**src/rtl/heartbeat_framed.sv**
```systemverilog
// heartbeat_framed: Manchester-encoded liveness beacon.
// Every frame carries a fixed preamble, a snapshot of a free-running frame
// counter (MSB first) and an optional even-parity bit, followed by a quiet gap.
// All outputs are registered. The output for each cycle is decoded from the
// position the sequencer is about to enter.
module heartbeat_framed #(
    parameter int unsigned COUNT_W    = 8,
    parameter int unsigned PREAMBLE_W = 8,
    parameter logic [31:0] PREAMBLE   = 32'h0000_00D5,
    parameter int unsigned PARITY_EN  = 1,
    parameter int unsigned IDLE_BITS  = 4,
    parameter int unsigned HALF_DIV   = 1
) (
    input  logic               clk,
    input  logic               rst,
    input  logic               ena,
    output logic               signal,
    output logic               frame_start,
    output logic               busy,
    output logic [COUNT_W-1:0] count
);

    localparam int unsigned MAXB = (PREAMBLE_W > COUNT_W)
                                 ? ((PREAMBLE_W > IDLE_BITS) ? PREAMBLE_W : IDLE_BITS)
                                 : ((COUNT_W > IDLE_BITS) ? COUNT_W : IDLE_BITS);
    localparam int unsigned BW = (MAXB > 1) ? $clog2(MAXB) : 1;
    localparam int unsigned DW = (HALF_DIV > 1) ? $clog2(HALF_DIV) : 1;
    localparam logic [PREAMBLE_W-1:0] PRE_PAT  = PREAMBLE[PREAMBLE_W-1:0];
    localparam logic [DW-1:0]         DIV_LAST = DW'(HALF_DIV - 1);

    typedef enum logic [2:0] {
        S_IDLE,
        S_PRE,
        S_DATA,
        S_PAR,
        S_GAP
    } state_t;

    state_t                state_q, state_d;
    logic [BW-1:0]         bit_q, bit_d;
    logic                  half_q, half_d;
    logic [DW-1:0]         div_q, div_d;
    logic [PREAMBLE_W-1:0] pre_q, pre_d;
    logic [COUNT_W-1:0]    pay_q, pay_d;
    logic                  par_q, par_d;
    logic [COUNT_W-1:0]    count_q, count_d;
    logic                  signal_q, signal_d;
    logic                  frame_start_q, frame_start_d;
    logic                  busy_q, busy_d;
    logic [BW-1:0]         last_bit;
    logic                  start_frame;

    // Next position in the frame, shift-register updates and output decode.
    // Preamble and payload shift left at each bit boundary, so the MSB of the
    // next-state register is always the bit being entered.
    always_comb begin
        state_d       = state_q;
        bit_d         = bit_q;
        half_d        = half_q;
        div_d         = div_q;
        pre_d         = pre_q;
        pay_d         = pay_q;
        par_d         = par_q;
        count_d       = count_q;
        frame_start_d = 1'b0;
        start_frame   = 1'b0;
        signal_d      = 1'b0;

        case (state_q)
            S_PRE:   last_bit = BW'(PREAMBLE_W - 1);
            S_DATA:  last_bit = BW'(COUNT_W - 1);
            S_GAP:   last_bit = BW'(IDLE_BITS - 1);
            default: last_bit = '0;
        endcase

        if (state_q == S_IDLE) begin
            start_frame = ena;
        end else if (div_q != DIV_LAST) begin
            div_d = div_q + DW'(1);
        end else begin
            div_d = '0;
            if (!half_q) begin
                half_d = 1'b1;
            end else begin
                half_d = 1'b0;
                if (bit_q != last_bit) begin
                    bit_d = bit_q + BW'(1);
                    if (state_q == S_PRE)  pre_d = pre_q << 1;
                    if (state_q == S_DATA) pay_d = pay_q << 1;
                end else begin
                    bit_d = '0;
                    case (state_q)
                        S_PRE:  state_d = S_DATA;
                        S_DATA: begin
                            if (PARITY_EN != 0) begin
                                state_d = S_PAR;
                            end else begin
                                state_d = S_GAP;
                                count_d = count_q + COUNT_W'(1);
                            end
                        end
                        S_PAR: begin
                            state_d = S_GAP;
                            count_d = count_q + COUNT_W'(1);
                        end
                        S_GAP: begin
                            if (ena) start_frame = 1'b1;
                            else     state_d     = S_IDLE;
                        end
                        default: state_d = S_IDLE;
                    endcase
                end
            end
        end

        if (start_frame) begin
            state_d       = S_PRE;
            bit_d         = '0;
            half_d        = 1'b0;
            div_d         = '0;
            pre_d         = PRE_PAT;
            pay_d         = count_q;
            par_d         = ^count_q;
            frame_start_d = 1'b1;
        end

        case (state_d)
            S_PRE:   signal_d = pre_d[PREAMBLE_W-1] ^ half_d;
            S_DATA:  signal_d = pay_d[COUNT_W-1] ^ half_d;
            S_PAR:   signal_d = par_d ^ half_d;
            default: signal_d = 1'b0;
        endcase

        busy_d = (state_d != S_IDLE);
    end

    // State and registered outputs; synchronous reset aborts any frame.
    always_ff @(posedge clk) begin
        if (rst) begin
            state_q       <= S_IDLE;
            bit_q         <= '0;
            half_q        <= 1'b0;
            div_q         <= '0;
            pre_q         <= '0;
            pay_q         <= '0;
            par_q         <= 1'b0;
            count_q       <= '0;
            signal_q      <= 1'b0;
            frame_start_q <= 1'b0;
            busy_q        <= 1'b0;
        end else begin
            state_q       <= state_d;
            bit_q         <= bit_d;
            half_q        <= half_d;
            div_q         <= div_d;
            pre_q         <= pre_d;
            pay_q         <= pay_d;
            par_q         <= par_d;
            count_q       <= count_d;
            signal_q      <= signal_d;
            frame_start_q <= frame_start_d;
            busy_q        <= busy_d;
        end
    end

    assign signal      = signal_q;
    assign frame_start = frame_start_q;
    assign busy        = busy_q;
    assign count       = count_q;

endmodule

```
**config.mk**
```make
export PLATFORM = ihp-sg13g2
export DESIGN_NAME = heartbeat_framed
export DESIGN_NICKNAME = d
export VERILOG_FILES = /design/src/rtl/heartbeat_framed.sv
export SDC_FILE = /design/constraint.sdc
export NUM_CORES = 1
export LEC_CHECK = 0
export BUFFER_PORTS_ARGS = -buffer_cell sg13g2_buf_2
export CAP_MARGIN = 25
export CORE_MARGIN = 22
export CORE_UTILIZATION = 45
export CTS_BUF_LIST = sg13g2_buf_4 sg13g2_buf_8
export CTS_CLUSTER_DIAMETER = 60
export DETAILED_ROUTE_END_ITERATION = 12
export PLACE_DENSITY = 0.67
export SYNTH_ARGS = -nofsm -noshare
export SYNTH_HDL_FRONTEND = slang
export SYNTH_SLANG_ARGS = --single-unit
```
**constraint.sdc**
```tcl
create_clock -name clk -period 3.7 [get_ports clk]
set_input_delay 0.74 -clock clk [delete_from_list [all_inputs] [get_ports clk]]
set_output_delay 0.74 -clock clk [all_outputs]
set_load 0.01 [all_outputs]
```
Yosys cells after proc, flatten, opt, wreduce, memory -nomap -nowiden
Index checks and enable logic that the tools add are counted.

operators by class
  equality and inequality tests = 10
  add/subtract/negate cells = 3
  reduce and logical (&&, ||, !) cells = 14
  mux-type cells = 35
  bitwise operators = 6

operators by type and width
  operator                                                                  count
  8-bit 2-to-1 mux                                                          12
  3-bit 2-to-1 mux                                                          7
  5-bit AND reduction                                                       4
  1-bit 2-to-1 mux                                                          13
  3-bit by 2-bit equality test with 1-bit output (second input constant)    4
  3-bit case mux with 4 select lines                                        1
  8-bit by 1-bit adder with 8-bit output (second input constant)            1
  2-bit nonzero test                                                        4
  8-bit parity                                                              1
  3-bit by 1-bit equality test with 1-bit output (second input constant)    2
  3-bit case mux with 2 select lines                                        1
  2-bit OR reduction                                                        2
  3-bit by 1-bit adder with 3-bit output (second input constant)            1
  3-bit equality test (second input constant)                               1
  3-bit zero test                                                           1
  3-bit inequality test                                                     1
  1-bit NOT                                                                 3
  1-bit case mux with 3 select lines                                        1
  3-bit AND reduction                                                       1
  3-bit nonzero test                                                        1
  1-bit XOR                                                                 3
  2-bit by 1-bit inequality test with 1-bit output (second input constant)  1
  2-bit inequality test (second input constant)                             1
  1-bit adder (second input constant)                                       1

word-level totals
  word-level logic and storage cells = 82
  register bits after elaboration = 36
  output and inout bits = 11

Longest topological paths before layout
Gate-level depths: netlist of run 1.

  depth after elaboration = 11
  gate-level depth with buffers = 9
  depth with buffers taken out = 7

Least setup slack after synthesis of run 1
OpenSTA, ideal clock, no wires.

  kind = in2reg
  start point = input ena
  end point = register signal_q, in the netlist signal
  data arrival time = 1.483 ns
  library setup time = 0.138 ns
  required time = 3.562 ns
  stages = 6
  path slack = 2.079 ns
  buffers on the path = 0
  path through = and2_1 > and2_1 > mux2_2 > mux2_1 > xnor2_1 > a221oi_1

on the way
  word-level cells in the longest chain between the ends = 9
  elaborated cells on any way between the ends = 24

ends and longest elaborated chain
  element                                                                       RTL line  source
  from (decl)                                                                   16        input logic ena,
  3-bit 2-to-1 mux or 1-bit 2-to-1 mux (tied branches)                          107       if (ena) start_frame = 1'b1;
  3-bit case mux with 4 select lines or 1-bit 2-to-1 mux (tied branches)        92        case (state_q)
  3-bit 2-to-1 mux or 1-bit 2-to-1 mux (tied branches)                          86        if (bit_q != last_bit) begin
  3-bit 2-to-1 mux or 1-bit 2-to-1 mux (tied branches)                          82        if (!half_q) begin
  3-bit 2-to-1 mux or 1-bit 2-to-1 mux (tied branches)                          78        end else if (div_q != DIV_LAST) begin
  3-bit 2-to-1 mux or 1-bit 2-to-1 mux (tied branches)                          76        if (state_q == S_IDLE) begin
  3-bit 2-to-1 mux, or another cell as far along                                116       if (start_frame) begin
  3-bit by 2-bit equality test with 1-bit output, or another cell as far along  127       case (state_d)
  1-bit case mux with 3 select lines (*)                                        127
  to (signal assigned)                                                          160       signal_q <= signal_d;
  to (decl)                                                                     47        logic signal_q, signal_d;

Every way passes the cells marked *; elsewhere a longest branch is shown, timed or not.
A chain may end at the register's enable or synchronous reset.

Final worst setup path of run 1
  start point = register state_q[2]
  end point = register pre_q[2]

on the way
  word-level cells in the longest chain between the ends = 10
  elaborated cells on any way between the ends = 19

ends and longest elaborated chain
  element                                                                                                           RTL line  source
  from (decl)                                                                                                       39        state_t state_q, state_d;
  from (signal assigned)                                                                                            152       state_q <= state_d;
  3-bit by 1-bit equality test with 1-bit output or 3-bit by 2-bit equality test with 1-bit output (tied branches)  69, 88
  2-bit OR reduction (no source line)                                                                               --
  3-bit case mux with 2 select lines                                                                                69        case (state_q)
  3-bit inequality test                                                                                             86
  1-bit 2-to-1 mux                                                                                                  86
  1-bit 2-to-1 mux                                                                                                  82
  1-bit 2-to-1 mux                                                                                                  78
  1-bit 2-to-1 mux                                                                                                  76
  2-bit inequality test (no source line), or another cell as far along                                              --
  5-bit AND reduction (no source line)                                                                              --
  to (signal assigned)                                                                                              156       pre_q <= pre_d;
  to (decl)                                                                                                         43        logic [PREAMBLE_W-1:0] pre_q, pre_d;

Parallel ways exist; a longest one is shown, timed or not.

==> metrics.txt, run 1 <==
initial core utilization=0.463; first-pass iteration count of the detailed router=4; max-fanout violation count=0; final instance area=4030 um^2; Required @ worst endpoint=3.80 ns; sequential-to-total area share from yosys stat=0.479; Std-Cell Rows=23; RSZ-0062 raised after global routing=no; Critical Path End Type=flip-flop; Critical Path AT=1.80 ns; H-tree depth=3; FMAX=589 MHz; Metal2 GRT Util=0.130; CTS Buf Count=9; R2R depth=11; Worst Hold Launch=pay_q[2]$_SDFFE_PP0P_; main combinational cell family by area after synthesis=simple AND/OR/NAND/NOR gates; first-pass GRT wire length=9580 um; Max Slew Vio Count=0; Top FF cell, synth=dfrbpq_1; status=finished, final reports clean; I/O pin count=14; Layout area overhead=12.7%; clock root cell=buf_4; most used routing layer=Metal2; core area=7720 um^2; Yosys top cell area share=0.479; largest cells by area after synthesis=dfrbpq_1, nor2_1, nand2_1; final core occ=0.522; Post-Syn Area=3580 um^2; hold crit path type=reg -> reg; CTS max path bufs=2; largest area contributor in the netlist=dfrbpq_1; worst r2r src=state_q[2]$_SDFF_PP0_; Hold Vio Cnt, Final=0; die height=133 um; max cap viols=0; DRC Markers=0; yosys warns=1; type of origin of the critical path=flip-flop; worst-case clock skew=0.00772 ns; R2R Path End=pre_q[2]$_SDFFE_PP0P_; Compound-Gate Fraction of Synth Area=0.133; I/O Buffers=13; gr ovfl total=0; GRT Util Overall=0.0483; commonest cells after routing, fill and taps aside=dfrbpq_1, tiehi, nor2_1; Hold Path Cell Cnt=2; post-synthesis simple-gate area fraction=0.233; post-CTS setup buffer count=0; post-synthesis xor/xnor area fraction=0.0811; clock latency at the later pin of the worst-skew pair=approximately 0.23 ns; TNS Setup=0 ns; CTS sink cnt=35; unique cell type count in the Yosys netlist=32; Vias/cell=roughly 5.6; share of cells above drive strength 1=0.0993; WL final=5640 um; vias in the first global route=1619; Metal4 Use GR=0; clock-pin transition on the worst setup and hold timing paths=0.04 ns; final worst-path setup slack=2.00 ns; # resized after CTS=0; DP Area=3870 um^2; largest fanout on the critical path=7; worst relative slew slack=0.857; n_taps=0; total power=a little under 0.8 mW; Crit Path Category=reg -> reg; #FFs+latches synth=35; Final Setup Violations=0; nets=282; Cells after Synth=220; VDD IR max=1.39 mV; dpl hpwl=4200 um; fin crit period=1.70 ns; iteration-0 DRC count of the detailed router=75; GR Metal3 Demand/Resource=0.0708; Die Wd=133 um; Die Area=17700 um^2; CTS tree=built; Routed Antenna Nets=0; total vias in the final route=1590; worst slew pin tran=0.358 ns; pin count of the biggest net entering global routing=9; wire per inst=~20 um; post-synthesis mux area share=0.0208; average size of a mapped cell=16.3 um^2; Pleak=~240 nW; Final Cycle Share=0.459; FF-to-FF setup slack=2.00 ns; Pwr Density=194 nW/um^2; Setup WS pre-CTS=1.90 ns; CTS Hold Buffers Added=0; Hold Path Sink=pay_q[2]$_SDFFE_PP0P_; antenna diode instance count=0; GPL Wtd Cong=0.473; initial antenna violation count=0
## layout make-up
cell class              count  area, um^2
fillers                   460        3690
clock buffers               9         131
flip-flops and latches     35        1710
clock inverters             5        27.2
multi-input cells         168        1670
tie cells                  35         254
inverters                   6        32.7
repair buffers             24         198
## critical path, cell delays in order (launching register included)
cell and delay [ns]:
dfrbpq_1 0.22, buf_1 0.15, buf_1 0.15, nor2b_1 0.06, a22oi_1 0.18, nand2b_1 0.14, and3_1 0.18, buf_1 0.14
buf_1 0.16, nor2b_1 0.06, a221oi_1 0.09, nor2_1 0.06
## per-layer routing
layer / share of wire / up-vias / routed length [um]
Metal3: 0.43 / 28 / 2420
Metal1: - / 862 / -
Metal5: 0 / - / 0
Metal2: 0.55 / 700 / 3090
Metal4: 0.024 / 0 / 134
## synth_stat cells, types with 2 or more instances
| library cell | instances |
|---|---|
| dfrbpq_1 | 35 |
| nor2_1 | 28 |
| nand2_1 | 25 |
| a21oi_1 | 17 |
| o21ai_1 | 12 |
| xnor2_1 | 11 |
| a22oi_1 | 9 |
| nand2b_1 | 9 |
| xor2_1 | 9 |
| nor2b_1 | 8 |
| and2_1 | 7 |
| a221oi_1 | 6 |
| inv_1 | 6 |
| nand3_1 | 6 |
| buf_1 | 4 |
| nor3_1 | 4 |
| buf_2 | 3 |
| mux2_1 | 3 |
| nand4_1 | 3 |
| buf_8 | 2 |
| or3_2 | 2 |
## power breakdown
part	switching (mW)	internal, mW
combinational	0.0378	0.0235
clock	0.0940	0.0931
sequential	0.00586	0.527
total	0.138	0.643
## metrics by stage
| stage | std cells | hold slack, ns |
|---|---|---|
| after floorplan | 254 | 0.271 |
| after global placement | 268 | 0.287 |
| after detailed placement | 268 | 0.294 |
| after CTS | 282 | 0.304 |
| after global routing | 282 | 0.325 |
| final | 282 | 0.303 |
## sequential cells by signal, indices dropped and copies added, names as in the netlist
name / flops
par_q: 1
signal: 1
bit_q: 3
half_q: 1
state_q: 3
busy: 1
pre_q: 8
frame_start: 1
pay_q: 8
count: 8
## kinds of logic after synthesis
| family | Yosys count |
|---|---|
| AOI/OAI and AO/OA | 46 |
| xor gates and xnor gates | 20 |
| buffers and inverters | 16 |
| DFF | 35 |
| muxes | 4 |
| other | 1 |
| and+or+nand+nor | 98 |
## worst max path at each step
| stage | start | endpoint | slack (ns) | depth (start not counted) |
|---|---|---|---|---|
| final | state_q[2]$_SDFF_PP0_ | pre_q[2]$_SDFFE_PP0P_ | 2.00 | 11 |
| after global routing | state_q[2]$_SDFF_PP0_ | pre_q[2]$_SDFFE_PP0P_ | 1.83 | 11 |
| after CTS | state_q[2]$_SDFF_PP0_ | pre_q[2]$_SDFFE_PP0P_ | 2.01 | 11 |
| after detailed placement | ena | signal$_SDFF_PP0_ | 1.90 | 7 |
| after global placement | ena | signal$_SDFF_PP0_ | 1.92 | 7 |
| after floorplan | ena | signal$_SDFF_PP0_ | 2.08 | 6 |
(Power assumes the default switching activity.)
==> inputs of run 2 (changes only) <==
==> constraint.sdc (replaced) <==
create_clock -name clk -period 1.7 [get_ports clk]
set_input_delay 0.34 -clock clk [delete_from_list [all_inputs] [get_ports clk]]
set_output_delay 0.34 -clock clk [all_outputs]
set_load 0.01 [all_outputs]
==> metrics.txt, run 2 (synthesis gave the netlist of run 1 again) <==
clock share of power=0.240 (about the same); initial core utilization=0.463 (unchanged); share of cells above drive strength 1=0.101 (was 0.0993); Seq pwr share=0.682 (about the same); I/O Buffers=13 (unchanged); status=finished, final reports clean (unchanged); commonest cells after routing, fill and taps aside=dfrbpq_1, tiehi, nor2_1 (unchanged); max-fanout violation count=0 (unchanged); total vias in the final route=1562 (was 1590); Vias/cell=5.44 (was 5.64); I/O pin count=14 (unchanged); slowest stage cell, crit path=dfrbpq_1 (unchanged); dpl hpwl=4340 um (was 4200 um); clock latency at the later pin of the worst-skew pair=0.22 ns (was 0.23 ns); first-pass GRT wire length=9720 um (was 9580 um); cell family contributing the most delay on the critical path=compound AO/OA/AOI/OAI gates (was buffers and inverters); R2R depth=8 (was 11); max cap viols=0 (unchanged); type of origin of the critical path=flip-flop (unchanged); CTS Buf Count=9 (unchanged); RSZ-0062 raised after global routing=no (unchanged); Layout area overhead=14.1% (was 12.7%); CTS max path bufs=2 (unchanged); Max Slew Vio Count=0 (unchanged); worst relative slew slack=0.871 (was 0.857); Pwr Density=416 nW/um^2 (was 194 nW/um^2); CTS sink cnt=35 (unchanged); die height=133 um (unchanged); pin count of the biggest net entering global routing=9 (unchanged); largest fanout on the critical path=8 (was 7); post-CTS setup buffer count=0 (unchanged); hold crit path type=in -> reg (was reg -> reg); GRT Util Overall=0.0487 (was 0.0483); Worst Hold Launch=rst (was pay_q[2]$_SDFFE_PP0P_); GPL Wtd Cong=0.473 (about the same); Die Area=17700 um^2 (unchanged); Hold Vio Cnt, Final=0 (unchanged); Std-Cell Rows=23 (unchanged); crit-path cells=buf_1 > xor2_1 > a22oi_1 > o21ai_1 > nand4_1 > mux2_1 > xnor2_1 > a221oi_1 (was buf_1 > buf_1 > nor2b_1 > a22oi_1 > nand2b_1 > and3_1 > buf_1 > buf_1 > nor2b_1 > a221oi_1 > nor2_1); Setup WS pre-CTS=0.179 ns (was 1.90 ns); iteration-0 DRC count of the detailed router=97 (was 75); gr ovfl total=0 (unchanged); FMAX=630 MHz (was 589 MHz); Required @ worst endpoint=1.79 ns (was 3.80 ns); Critical Path End Type=flip-flop (unchanged); worst-case clock skew=0.00670 ns (was 0.00772 ns); Buf/Inv on CP=1 (was 4); sw frac=0.176 (about the same); worst r2r src=state_q[0]$_SDFF_PP0_ (was state_q[2]$_SDFF_PP0_); Pleak=238 nW (was 241 nW); Routed Antenna Nets=0 (unchanged); clock-pin transition on the worst setup and hold timing paths=0.05 ns (was 0.04 ns); FF-to-FF setup slack=0.11 ns (was 2.00 ns); final worst-path setup slack=0.113 ns (was 2.00 ns); vias in the first global route=1656 (was 1619); P_sw=0.299 mW (was 0.138 mW); fin crit period=1.59 ns (was 1.70 ns); max incr delay on CP=0.27 ns (was 0.22 ns); Critical Path AT=1.67 ns (was 1.80 ns); core area=7720 um^2 (unchanged); Hold Path Cell Cnt=2 (unchanged); antenna diode instance count=0 (unchanged); clock root cell=buf_4 (unchanged); WL final=5740 um (was 5640 um); H-tree depth=3 (unchanged); initial antenna violation count=0 (unchanged); cell internal pwr=1.40 mW (was 0.643 mW); Final Cycle Share=0.933 (was 0.459); CTS Hold Buffers Added=0 (unchanged); # resized after CTS=0 (unchanged); R2R Path End=signal$_SDFF_PP0_ (was pre_q[2]$_SDFFE_PP0P_); VDD IR max=3.14 mV (was 1.39 mV); DRC Markers=0 (unchanged); final core occ=0.529 (was 0.522); wire per inst=20.0 um (about the same); first-pass iteration count of the detailed router=4 (unchanged); n_taps=0 (unchanged); TNS Setup=0 ns (unchanged); Crit Path Category=reg -> reg (unchanged); Final Setup Violations=0 (unchanged); worst slew pin tran=0.324 ns (was 0.358 ns); Die Wd=133 um (unchanged); Logic pwr share=0.078 (was 0.079); nets=287 (was 282); CTS tree=built (unchanged); Hold Path Sink=count[0]$_SDFFE_PP0P_ (was pay_q[2]$_SDFFE_PP0P_)
## run 2: changes by cell type in the layout (fill, tap and decap cells not counted), sizes merged
cell / before / now
buf: 33 / 38
## run 2: stage by stage
stage	instances	hold slack (ns)	instance area [um^2]	total power, mW
after floorplan	254	0.271	3820	1.28
after global placement	273	0.279	3930	1.31
after detailed placement	273	0.278	3930	1.31
after CTS	287	0.269	4080	1.72
after global routing	287	0.275	4080	1.77
final	287	0.278	4080	1.70
## run 2: final cells by class
type	instances	area, um^2
Fill cell	463	3640
Sequential cell	35	1710
Multi-Input combinational cell	168	1670
Tie cell	35	254
Timing Repair Buffer	29	250
Clock buffer	9	131
Inverter	6	32.7
Clock inverter	5	27.2
## run 2: power by group through the flow
stage / registers [mW] / logic (mW) / clock network [mW]
final: 1.16 / 0.133 / 0.408
after global routing: 1.16 / 0.152 / 0.458
after CTS: 1.16 / 0.134 / 0.424
after detailed placement: 1.17 / 0.133 / 0
after global placement: 1.17 / 0.133 / 0
after floorplan: 1.17 / 0.111 / 0
## run 2: routing by layer
layer   global-route usage  wire length [um]  vias up
Metal1                   -                 -      874
Metal5                   0                 0        -
Metal2               0.127              3180      669
Metal4                   0               121        0
Metal3              0.0744              2440       19
## run 2: how the worst max path moves through the flow
stage	start	to	slack [ns]	depth (start not counted)
finish	state_q[0]$_SDFF_PP0_	signal$_SDFF_PP0_	0.11	8
global route	state_q[0]$_SDFF_PP0_	signal$_SDFF_PP0_	0.02	8
CTS	state_q[0]$_SDFF_PP0_	signal$_SDFF_PP0_	0.16	8
detailed placement	state_q[0]$_SDFF_PP0_	signal$_SDFF_PP0_	0.18	8
global placement	state_q[1]$_SDFF_PP0_	signal$_SDFF_PP0_	0.21	8
floorplan	half_q$_SDFF_PP0_	signal$_SDFF_PP0_	0.32	8
==> inputs of run 3 (changes only) <==
--- a/config.mk
+++ b/config.mk
@@ -5,14 +5,17 @@
 export SDC_FILE = /design/constraint.sdc
 export NUM_CORES = 1
 export LEC_CHECK = 0
+export ABC_CLOCK_PERIOD_IN_PS = 1700
 export BUFFER_PORTS_ARGS = -buffer_cell sg13g2_buf_2
 export CAP_MARGIN = 25
+export CELL_PAD_IN_SITES_DETAIL_PLACEMENT = 2
+export CELL_PAD_IN_SITES_GLOBAL_PLACEMENT = 2
 export CORE_MARGIN = 22
-export CORE_UTILIZATION = 45
+export CORE_UTILIZATION = 41
 export CTS_BUF_LIST = sg13g2_buf_4 sg13g2_buf_8
 export CTS_CLUSTER_DIAMETER = 60
 export DETAILED_ROUTE_END_ITERATION = 12
-export PLACE_DENSITY = 0.67
+export PLACE_DENSITY = 0.85
 export SYNTH_ARGS = -nofsm -noshare
 export SYNTH_HDL_FRONTEND = slang
 export SYNTH_SLANG_ARGS = --single-unit
==> metrics.txt, run 3 (synthesis gave the netlist of run 1 again) <==
status=finished, final reports clean (unchanged); GRT Util Overall=0.0548 (was 0.0487); post-CTS setup buffer count=0 (unchanged); final hold slack=0.293 ns (was 0.278 ns); nets=289 (was 287); CTS Hold Buffers Added=0 (unchanged); crit-path cells=buf_1 > inv_1 > nor2_1 > nand2_1 > nor3_2 > buf_8 > nand4_1 > xor2_1 > nor2_1 (was buf_1 > xor2_1 > a22oi_1 > o21ai_1 > nand4_1 > mux2_1 > xnor2_1 > a221oi_1); type of origin of the critical path=flip-flop (unchanged); Layout area overhead=14.7% (was 14.1%); final worst-path setup slack=0.0896 ns (was 0.113 ns); VDD IR max=2.77 mV (was 3.14 mV); gr ovfl total=0 (unchanged); DRC Markers=0 (unchanged); WL final=7150 um (was 5740 um); max-fanout violation count=0 (unchanged); worst relative slew slack=0.860 (was 0.871); slowest stage cell, crit path=nor2_1 (was dfrbpq_1); CTS sink cnt=35 (unchanged); Die Area=18900 um^2 (was 17700 um^2); commonest cells after routing, fill and taps aside=dfrbpq_1, tiehi, nor2_1 (unchanged); first-pass iteration count of the detailed router=4 (unchanged); CTS tree=built (unchanged); H-tree depth=3 (unchanged); initial antenna violation count=0 (unchanged); Critical Path AT=1.71 ns (was 1.67 ns); clock-pin transition on the worst setup and hold timing paths=0.04 ns (was 0.05 ns); worst-case clock skew=0.00685 ns (was 0.00670 ns); worst slew pin tran=0.351 ns (was 0.324 ns); Required @ worst endpoint=1.80 ns (was 1.79 ns); Max Slew Vio Count=0 (unchanged); GPL Wtd Cong=0.481 (was 0.473); cell mode on critical path=nor2_1; iteration-0 DRC count of the detailed router=100 (was 97); FMAX=621 MHz (was 630 MHz); hold crit path type=reg -> reg (was in -> reg); CTS Buf Count=9 (unchanged); initial core utilization=0.424 (was 0.463); max incr delay on CP=0.22 ns (was 0.27 ns); Pleak=278 nW (was 238 nW); total power=1.72 mW (was 1.70 mW); Final Setup Violations=0 (unchanged); Multi-input gate area=1670 um^2 (unchanged); CTS max path bufs=2 (unchanged); Pwr Density=418 nW/um^2 (was 416 nW/um^2); largest fanout on the critical path=7 (was 8); Buf/Inv on CP=3 (was 1); Vias/cell=5.67 (was 5.44); filler instances=566 (was 463); clock latency at the later pin of the worst-skew pair=0.23 ns (was 0.22 ns); pin count of the biggest net entering global routing=9 (unchanged); total vias in the final route=1638 (was 1562); share of cells above drive strength 1=0.107 (was 0.101); Seq. cell area=1710 um^2 (unchanged); cell family contributing the most delay on the critical path=simple AND/OR/NAND/NOR gates (was compound AO/OA/AOI/OAI gates); Routed Antenna Nets=0 (unchanged); I/O pin count=14 (unchanged); clock root cell=buf_4 (unchanged); core area=8450 um^2 (was 7720 um^2); final instance area=4100 um^2 (was 4080 um^2); # resized after CTS=0 (unchanged); die height=137 um (was 133 um); first-pass GRT wire length=11700 um (was 9720 um); Die Wd=137 um (was 133 um); antenna diode instance count=0 (unchanged); dpl hpwl=5510 um (was 4340 um); I/O Buffers=13 (unchanged); DP Area=3910 um^2 (was 3930 um^2); Critical Path End Type=flip-flop (unchanged); max cap viols=0 (unchanged); Setup WS pre-CTS=0.0262 ns (was 0.179 ns); Hold Vio Cnt, Final=0 (unchanged); vias in the first global route=1811 (was 1656); Crit Path Category=reg -> reg (unchanged); Std-Cell Rows=24 (was 23); Final Cycle Share=0.947 (was 0.933); fin crit period=1.61 ns (was 1.59 ns); n_taps=0 (unchanged); wire per inst=24.7 um (was 20.0 um)
run 3: final timing paths:
check                     endpoint  slack (ns)  depth (start not counted)             startpoint
max          count[7]$_SDFFE_PP0P_        0.09                          9      half_q$_SDFF_PP0_
min          pre_q[5]$_SDFFE_PP0P_        0.29                          2  pre_q[4]$_SDFFE_PP0P_
max reg2reg  count[7]$_SDFFE_PP0P_        0.09                          9      half_q$_SDFF_PP0_
min reg2reg  pre_q[5]$_SDFFE_PP0P_        0.29                          2  pre_q[4]$_SDFFE_PP0P_
run 3: area by class of cell:
cell class | instances | area share
Multi-Input combinational cell | 168 | 0.408
Clock buffer | 9 | 0.0318
Clock inverter | 5 | 0.00663
Sequential cell | 35 | 0.418
Timing Repair Buffer | 31 | 0.0655
Inverter | 6 | 0.00796
Tie cell | 35 | 0.0619
run 3: worst register-to-register path: stages (launching register included):
cell and delay (ns):
dfrbpq_1 0.18, buf_1 0.18, inv_1 0.18, nor2_1 0.22, nand2_1 0.18, nor3_2 0.14, buf_8 0.11, nand4_1 0.12
xor2_1 0.12, nor2_1 0.05
run 3: metal layers:
layer	global-route usage	vias up	wire length, um
Metal2	0.153	742	4190
Metal3	0.0765	16	2900
Metal4	0	0	67
Metal1	-	880	-
Metal5	0	-	0
run 3: report_power, final:
group	internal, mW	switching [mW]	total, mW
combinational	0.0524	0.0934	0.146
sequential	1.15	0.0112	1.16
clock	0.203	0.211	0.414
total	1.40	0.315	1.72
run 3: stage by stage:
stage | setup TNS [ns] | utilization | instances
floorplan | 0 | - | 254
global placement | 0 | 0.463 | 273
detailed placement | 0 | 0.463 | 273
CTS | 0 | 0.482 | 287
global route | -0.0204 | 0.486 | 289
finish | 0 | 0.486 | 289
